`config.mk`:
```
export PLATFORM = ihp-sg13g2
export DESIGN_NAME = ibex_hpm_unit
export DESIGN_NICKNAME = d
export VERILOG_FILES = /design/src/rtl/ibex_hpm_unit_pkg.sv /design/src/rtl/ibex_hpm_counter.sv /design/src/rtl/ibex_hpm_unit.sv
export SDC_FILE = /design/constraint.sdc
export NUM_CORES = 2
export LEC_CHECK = 0
export ABC_AREA = 1
export BUFFER_PORTS_ARGS = -buffer_cell sg13g2_buf_2
export CORE_ASPECT_RATIO = 0.6
export CORE_UTILIZATION = 45
export DETAILED_ROUTE_END_ITERATION = 10
export MAX_ROUTING_LAYER = Metal4
export PLACE_DENSITY = 0.67
export SLEW_MARGIN = 0
export SYNTH_ARGS = -nofsm -noshare
export SYNTH_HDL_FRONTEND = slang
export SYNTH_SLANG_ARGS = --single-unit
```
`constraint.sdc`:
```
create_clock -name clk_i -period 3.16 [get_ports clk_i]
set_input_delay 0.948 -clock clk_i [delete_from_list [all_inputs] [get_ports clk_i]]
set_output_delay 0.948 -clock clk_i [all_outputs]
set_load 0.005 [all_outputs]
```
`src/rtl/ibex_hpm_unit_pkg.sv`:
```
// Shared CSR numbering and sizing constants for the hardware performance monitor.
package ibex_hpm_unit_pkg;

  typedef enum logic [11:0] {
    CSR_MCOUNTINHIBIT  = 12'h320,
    CSR_MHPMEVENT3     = 12'h323,
    CSR_MHPMEVENT31    = 12'h33F,
    CSR_MHPMOVF        = 12'h7C0,
    CSR_MHPMCOUNTER3   = 12'hB03,
    CSR_MHPMCOUNTER31  = 12'hB1F,
    CSR_MHPMCOUNTER3H  = 12'hB83,
    CSR_MHPMCOUNTER31H = 12'hB9F
  } csr_num_e;

  localparam int unsigned HPM_MAX_COUNTERS = 29;
  localparam int unsigned HPM_FIRST_IDX    = 3;
  localparam int unsigned HPM_MAX_WIDTH    = 64;

  // True when addr lies in the inclusive window [lo, hi].
  function automatic logic in_window(logic [11:0] addr, csr_num_e lo, csr_num_e hi);
    return (addr >= 12'(lo)) && (addr <= 12'(hi));
  endfunction

endpackage

```
`src/rtl/ibex_hpm_counter.sv`:
```
// One performance counter: value register, +1 increment, wrap and sticky overflow flag.
module ibex_hpm_counter
  import ibex_hpm_unit_pkg::*;
#(
  parameter int unsigned CounterWidth = 40
) (
  input  logic                    clk_i,
  input  logic                    rst_ni,
  input  logic                    i_inc,
  input  logic                    i_we_lo,
  input  logic                    i_we_hi,
  input  logic [31:0]             i_wdata,
  input  logic                    i_ovf_clr,
  output logic [CounterWidth-1:0] o_cnt,
  output logic                    o_ovf
);

  logic [CounterWidth-1:0]  r_cnt;
  logic                     r_ovf;
  logic [HPM_MAX_WIDTH-1:0] w_full;
  logic                     w_wr;
  logic                     w_wrap;
  logic                     unused_full;

  // Merge a half-word CSR write into the current value, widened to the max width.
  always_comb begin
    w_full = HPM_MAX_WIDTH'(r_cnt);
    if (i_we_lo) w_full[31:0]  = i_wdata;
    if (i_we_hi) w_full[63:32] = i_wdata;
  end

  // A CSR write always beats a same-cycle increment, so it also suppresses the wrap.
  assign w_wr        = i_we_lo | i_we_hi;
  assign w_wrap      = i_inc & ~w_wr & (&r_cnt);
  assign unused_full = ^w_full;

  // Counter value: write, else increment (natural wrap to zero from all-ones).
  always_ff @(posedge clk_i or negedge rst_ni) begin
    if (!rst_ni)    r_cnt <= '0;
    else if (w_wr)  r_cnt <= w_full[CounterWidth-1:0];
    else if (i_inc) r_cnt <= r_cnt + CounterWidth'(1);
  end

  // Sticky overflow flag; a wrap in the same cycle as a W1C keeps the flag set.
  always_ff @(posedge clk_i or negedge rst_ni) begin
    if (!rst_ni) r_ovf <= 1'b0;
    else         r_ovf <= w_wrap | (r_ovf & ~i_ovf_clr);
  end

  assign o_cnt = r_cnt;
  assign o_ovf = r_ovf;

endmodule

```
`src/rtl/ibex_hpm_unit.sv`:
```
// HPM CSR block: event masks, inhibit bits, counters, overflow flags and CSR read mux.
module ibex_hpm_unit
  import ibex_hpm_unit_pkg::*;
#(
  parameter int unsigned NumCounters  = 10,
  parameter int unsigned CounterWidth = 40,
  parameter int unsigned NumEvents    = 16
) (
  input  logic                 clk_i,
  input  logic                 rst_ni,
  input  logic                 csr_we_i,
  input  logic [11:0]          csr_addr_i,
  input  logic [31:0]          csr_wdata_i,
  output logic [31:0]          csr_rdata_o,
  output logic                 csr_hit_o,
  input  logic [NumEvents-1:0] event_i,
  input  logic                 count_stop_i,
  output logic                 ovf_irq_o
);

  logic                                  w_sel_evt;
  logic                                  w_sel_lo;
  logic                                  w_sel_hi;
  logic                                  w_sel_inh;
  logic                                  w_sel_ovf;
  logic [4:0]                            w_idx;
  logic [HPM_MAX_COUNTERS-1:0][31:0]     w_evt_arr;
  logic [HPM_MAX_COUNTERS-1:0][63:0]     w_cnt_arr;
  logic [HPM_MAX_COUNTERS-1:0]           w_inh_arr;
  logic [HPM_MAX_COUNTERS-1:0]           w_ovf_arr;

  // Address decode; the low five address bits give the counter number 3..31.
  assign w_sel_evt = in_window(csr_addr_i, CSR_MHPMEVENT3, CSR_MHPMEVENT31);
  assign w_sel_lo  = in_window(csr_addr_i, CSR_MHPMCOUNTER3, CSR_MHPMCOUNTER31);
  assign w_sel_hi  = in_window(csr_addr_i, CSR_MHPMCOUNTER3H, CSR_MHPMCOUNTER31H);
  assign w_sel_inh = (csr_addr_i == 12'(CSR_MCOUNTINHIBIT));
  assign w_sel_ovf = (csr_addr_i == 12'(CSR_MHPMOVF));
  assign w_idx     = csr_addr_i[4:0] - 5'(HPM_FIRST_IDX);

  for (genvar i = 0; i < HPM_MAX_COUNTERS; i++) begin : g_ctr
    if (i < NumCounters) begin : g_impl
      logic [NumEvents-1:0]    r_evt;
      logic                    r_inh;
      logic                    w_hit_me;
      logic                    w_inc;
      logic [CounterWidth-1:0] w_cnt;
      logic                    w_ovf;

      assign w_hit_me = csr_we_i & (w_idx == 5'(i));
      // Any matching event counts once, regardless of how many bits match.
      assign w_inc    = (|(event_i & r_evt)) & ~r_inh & ~count_stop_i;

      // Event selector mask.
      always_ff @(posedge clk_i or negedge rst_ni) begin
        if (!rst_ni)                   r_evt <= '0;
        else if (w_hit_me & w_sel_evt) r_evt <= csr_wdata_i[NumEvents-1:0];
      end

      // Inhibit bit; resets set so nothing counts until software enables it.
      always_ff @(posedge clk_i or negedge rst_ni) begin
        if (!rst_ni)                 r_inh <= 1'b1;
        else if (csr_we_i & w_sel_inh) r_inh <= csr_wdata_i[HPM_FIRST_IDX+i];
      end

      ibex_hpm_counter #(
        .CounterWidth(CounterWidth)
      ) u_cnt (
        .clk_i    (clk_i),
        .rst_ni   (rst_ni),
        .i_inc    (w_inc),
        .i_we_lo  (w_hit_me & w_sel_lo),
        .i_we_hi  (w_hit_me & w_sel_hi),
        .i_wdata  (csr_wdata_i),
        .i_ovf_clr(csr_we_i & w_sel_ovf & csr_wdata_i[HPM_FIRST_IDX+i]),
        .o_cnt    (w_cnt),
        .o_ovf    (w_ovf)
      );

      assign w_evt_arr[i] = 32'(r_evt);
      assign w_cnt_arr[i] = 64'(w_cnt);
      assign w_inh_arr[i] = r_inh;
      assign w_ovf_arr[i] = w_ovf;
    end else begin : g_none
      assign w_evt_arr[i] = '0;
      assign w_cnt_arr[i] = '0;
      assign w_inh_arr[i] = 1'b0;
      assign w_ovf_arr[i] = 1'b0;
    end
  end

  // Zero-latency read mux; unimplemented slots read zero but still hit.
  always_comb begin
    csr_rdata_o = '0;
    csr_hit_o   = 1'b0;
    if (w_sel_evt) begin
      csr_hit_o   = 1'b1;
      csr_rdata_o = w_evt_arr[w_idx];
    end else if (w_sel_lo) begin
      csr_hit_o   = 1'b1;
      csr_rdata_o = w_cnt_arr[w_idx][31:0];
    end else if (w_sel_hi) begin
      csr_hit_o   = 1'b1;
      csr_rdata_o = w_cnt_arr[w_idx][63:32];
    end else if (w_sel_inh) begin
      csr_hit_o   = 1'b1;
      csr_rdata_o = {w_inh_arr, 3'b000};
    end else if (w_sel_ovf) begin
      csr_hit_o   = 1'b1;
      csr_rdata_o = {w_ovf_arr, 3'b000};
    end
  end

  assign ovf_irq_o = |w_ovf_arr;

endmodule

```
### Word-level counts from Yosys, hierarchy flattened

Index checks and enable logic that the tools add are counted.

| storage, ports and cells | value |
|---|---|
| register bits | 580 |
| input bits | 64 |
| output and inout bits | 34 |
| word-level logic and storage cells | 371 |

| operators by class | value |
|---|---|
| add/subtract/negate cells | 11 |
| $lt $le $gt $ge | 7 |
| equality and inequality tests | 31 |
| mux-type cells | 54 |
| bitwise gates (word level) | 163 |
| reductions and logical operators | 55 |

Operators by type and width:

| cell | number |
|---|---|
| 40-bit two-way mux | 20 |
| 32-bit two-way mux | 15 |
| 40-bit by 1-bit adder with 40-bit output (second input constant) | 10 |
| 40-bit AND reduction | 10 |
| 64-bit binary-select mux with 5-bit select | 1 |
| 16-bit AND | 10 |
| 32-bit binary-select mux with 5-bit select | 1 |
| 16-bit OR reduction | 10 |
| 1-bit AND | 102 |
| 8-bit two-way mux | 10 |
| 64-bit two-way mux | 1 |
| 2-bit by 1-bit != test with 1-bit output (second input constant) | 20 |
| 2-bit AND reduction | 20 |
| 1-bit NOT | 31 |
| 12-bit greater-or-equal comparator (second input constant) | 2 |
| 12-bit less-or-equal comparator (second input constant) | 2 |
| 5-bit by 3-bit == test with 1-bit output (second input constant) | 4 |
| 1-bit OR | 20 |
| 2-bit nonzero test | 10 |
| 13-bit two-way mux | 1 |
| 12-bit by 10-bit == test with 1-bit output (second input constant) | 1 |
| 12-bit by 11-bit == test with 1-bit output (second input constant) | 1 |
| 12-bit by 10-bit greater-or-equal comparator with 1-bit output (second input constant) | 1 |
| 12-bit by 10-bit less-or-equal comparator with 1-bit output (second input constant) | 1 |
| 9 further kinds | 17 |

### Depth between registers and ports, before layout

| depth | value |
|---|---|
| depth in word-level cells | 9 |
| depth in mapped cells | 28 |
| depth with buffers taken out | 25 |

### Cells and area by module

A second synthesis with hierarchy kept.

| unflattened totals | value |
|---|---|
| cell total of the unflattened synthesis | 5403 |
| area, all modules | 70030.9 µm² |

By module, submodules not included:

| module | instances | cells an instance | area an instance (µm²) | seq. area each (µm²) |
|---|---|---|---|---|
| ibex_hpm_counter | 10 | 332 | 4520.7 | 2008.5 |
| ibex_hpm_unit | 1 | 2083 | 24823.6 | 8328.1 |

### Least setup slack after synthesis

Ideal clock, no wire load.

| path | value |
|---|---|
| path type | input to output |
| start point | input port csr_addr_i[0] |
| end point | output port csr_rdata_o[9] |
| arrival | 2.328 ns |
| required time | 2.212 ns |
| path slack | -0.116 ns |
| stages | 16 |
| buffers on the path | 6 |
| path through | buf_2 > nand2_1 > buf_2 > nand2_1 > nor2_1 > buf_1 > inv_1 > nand2_1 > buf_1 > nor2_1 > buf_1 > inv_1 > nor2_1 > inv_1 > buf_1 > o21ai_1 |

| between the ends | value |
|---|---|
| word-level cells in the longest chain between the ends | 6 |
| elaborated cells between the ends (all ways) | 21 |
| those cells by class | add/sub: 1; order compare: 6; eq/ne: 2; mux: 9; reduce/logical: 3 |

RTL lines:

| element | line | text |
|---|---|---|
| start, declared | ibex_hpm_unit.sv:12 | `input logic [11:0] csr_addr_i,` |
| 5-bit by 2-bit subtractor with 5-bit output / 12-bit by 11-bit == test with 1-bit output (equally long branches) | ibex_hpm_unit.sv:38, ibex_hpm_unit.sv:37 |  |
| 64-bit binary-select mux with 5-bit select / 13-bit two-way mux (equally long branches) | ibex_hpm_unit.sv:100, ibex_hpm_unit.sv:103, ibex_hpm_unit.sv:107 |  |
| 64-bit two-way mux (not written as such) / 32-bit two-way mux (equally long branches) | ibex_hpm_unit.sv:103, ibex_hpm_unit.sv:104 |  |
| 32-bit two-way mux | ibex_hpm_unit.sv:101 | `end else if (w_sel_hi) begin` |
| 32-bit two-way mux | ibex_hpm_unit.sv:98 | `end else if (w_sel_lo) begin` |
| 32-bit two-way mux (*) | ibex_hpm_unit.sv:95 | `if (w_sel_evt) begin` |
| end, declared | ibex_hpm_unit.sv:14 | `output logic [31:0] csr_rdata_o,` |

Every way passes the cells marked *; elsewhere a longest branch is shown, timed or not. The select of a mux whose other input is x is not followed.

### Worst setup path in the final report

| path | value |
|---|---|
| start point | input port csr_addr_i[0] |
| end point | output port csr_rdata_o[3] |

Same word-level chain as after synthesis.

==> results.md <==
* Outcome: complete, but fails checks
* Failing checks: max-fanout violations, negative setup slack
* Routed wire length per instance at 37.8 um
* DIE WIDTH at 541 um
* Layout cell share with drive strength beyond 1 at 13.8%
* Least-Margin Pin Slew at 517 ps
* Ys flop type: dfrbpq_1
* Pwr/cell area at 225 nW/um^2
* Largest cells by area after synthesis: dfrbpq_1, o21ai_1, nand2_1
* DRT iter0 DRCs at 3675
* Critical Path AT at 2370 ps
* Via count at 40863
* Port Buffers at 97
* Die area at 183000 sq um
* Drt first pass iters at 6
* Final Net Count at 5907
* DRC Markers at 0
* Number of routed nets with antenna violations at 0
* Clk slew on worst S/H paths at 20 ps
* Max-Cap Viols at 0
* DP Worst Slack at -398 ps
* Number of global-route vias before repair at 39228
* WP data required at 2210 ps
* Sequential fraction of the synthesis area at 41.2%
* Final HPWL DP at 180000 um
* Wire length on Metal3 at 126000 um
* Synth Instances at 5253
* Later-pin clock latency in the skew report at 360 ps
* Tap Cells at 0
* Antenna fix cells at 0
* Core footprint at 151000 sq um
* Final wirelength at 221000 um
* Clk root buf: buf_16
* Via/cell ratio at 6.99
* Final min period at 3320 ps
* Post-Syn Area at 69100 sq um
* FMAX at 0.302 GHz
* Syn avg cell area at 13.1 sq um
* Placed Cells at 5694
* Initial antenna violation count at 0
* Critical path class: primary input to output port
* RSZ-0062 raised after global routing: yes
* Worst-path maximum fanout at 8
* Bufs on Longest Clock Path at 3
* Area share of the largest cell type after synthesis at 41.2%
* Fillers at 8560
* Max-fanout violation count at 1
* Synth top cells by count: o21ai_1, nand2_1, inv_1
* CTS tree: done
* Register area at 28400 sq um
* Slew HR at 79.4%
* First-pass GRT wire length at 313000 um
* Gpl congestion at 0.806
* Maximum vdd ir drop at 12.7 mV
* Final WS setup at -155 ps
* Largest net degree at the start of global routing at 17
* Min-Delay Path Class: flip-flop to flip-flop
* # rows at 79
* Gr ovfl total at 0
* CTS Hold Buffers Added at 0
* P&R area growth vs syn at 16.6%
* Synthesis Warnings at 1
* Starting Density at 45.7%
* Worst setup SP type: primary input
* Top-count cell post-synth: o21ai_1
* Layout Skew at 24.3 ps
* Lkg Pwr at 4920 nW
* IO Pins at 98
* Syn_nets at 5317
* Tot GR Track Use at 20.7%
* Biggest area consumer among synthesized cells: dfrbpq_1
* Die H at 338 um
* WL Metal2 at 82000 um
* Sink Count at 580
* Library cells used by synthesis at 37
* Metal4 WL at 13300 um
* Area of the multi-input gates at 33600 sq um
* Period utilisation layout at 105%
* Setup-failing EPs final at 26
* CTS buffer count at 90
* Final Hold Violating Endpoints at 0
* FF+latch count, synth at 580
* Final non-filler cell total at 5849
* Final slew viol count at 0
* Hold WS at 291 ps
* Crit. End Element: output port
* H-tree depth at 4
[report_power, final]
group          switching (mW)  internal, mW
clock                    2.45          4.46
combinational           0.878         0.452
sequential              0.148          9.72
[flip-flops by register name, indices dropped and copies added (netlist names)]
| register | count |
|---|---|
| g_ctr.g_impl.u_cnt.o_cnt | 400 |
| g_ctr.g_impl.u_cnt.o_ovf | 10 |
| g_ctr.g_impl.r_evt | 160 |
| g_ctr.g_impl.r_inh | 10 |
[routing by layer]
metal / track usage (%) / share of wire [%] / up-vias
Metal5: - / 0 / -
Metal4: 0.415 / 6.0 / 0
Metal3: 31.3 / 57 / 2245
Metal2: 27.6 / 37 / 19315
Metal1: - / - / 19303
[per-stage QoR]
stage / instance area (sq um) / TNS [ps] / util (%) / power (mW)
after floorplan: 69100 / 0 / - / 10.4
after global placement: 74000 / -18410 / 49.0 / 11.1
after detailed placement: 74100 / -26890 / 49.1 / 11.1
after CTS: 79700 / -1690 / 52.8 / 18.0
after global routing: 80500 / -4030 / 53.3 / 18.4
final: 80500 / -1790 / 53.3 / 18.1
[critical path, cell delays in order]
cell	delay (ps)
buf_16	60
buf_16	70
inv_8	20
nor2_2	30
buf_8	110
buf_16	100
buf_8	70
a22oi_1	90
nand2_2	80
buf_8	90
a22oi_1	150
nand2_1	90
a221oi_1	220
nand2_2	120
buf_2	100
[path summary, 6_finish.rpt]
path                                                         to  slack [ps]                           start  cells after the start
worst max-delay path                             csr_rdata_o[3]        -160                   csr_addr_i[0]                     15
worst max register to register  g_ctr[9].g_impl.u_cnt.o_cnt[36]         150  g_ctr[9].g_impl.u_cnt.o_cnt[1]                     25
worst min-delay path                      g_ctr[5].g_impl.r_inh         290           g_ctr[5].g_impl.r_inh                      2
max in group asynchronous       g_ctr[1].g_impl.u_cnt.o_cnt[31]        1420                          rst_ni                      5
min in group asynchronous       g_ctr[9].g_impl.u_cnt.o_cnt[13]         880                          rst_ni                      1
worst min register to register            g_ctr[5].g_impl.r_inh         290           g_ctr[5].g_impl.r_inh                      2
[cells in the final DEF (no fill, tap or decap), types with 25 or more instances in the layout]
master,Yosys,routed
o21ai_1,865,865
nand2_1,796,757
inv_1,591,580
dfrbpq_1,580,578
buf_1,458,566
a22oi_1,418,418
a21oi_1,370,338
buf_2,45,276
nor2_1,253,240
xnor2_1,189,189
nand3_1,144,144
buf_16,0,116
nor3_1,116,108
buf_8,7,89
buf_4,26,84
nand2_2,34,73
nor2_2,51,64
nand4_1,64,64
a21oi_2,3,35
nor3_2,25,33
a221oi_1,32,32
a21o_1,33,28
nor4_1,29,25
[cell type report]
class	instances	share of cell area (%)
Clock inverter	1	0.0135
Inverter	593	4.08
Timing Repair Buffer	1034	13.4
Multi-Input combinational cell	3544	41.7
Clock buffer	97	5.46
Sequential cell	580	35.3
[kinds of logic after synthesis]
| group | after synthesis | synth area share, % |
|---|---|---|
| compound gates | 1721 | 24.1 |
| xor+xnor | 192 | 4.04 |
| buf+inv | 1129 | 10.9 |
| flops | 580 | 41.2 |
| mux | 9 | 0.237 |
| simple gates | 1622 | 19.6 |
[timing repair]
action / in CTS / in global routing
pin swaps: 72 / 92
setup buffers: 17 / 50
resized for setup: 180 / 75
endpoints found under the setup margin: 33 / 122
Note: power is estimated with default switching activity, not from simulation.
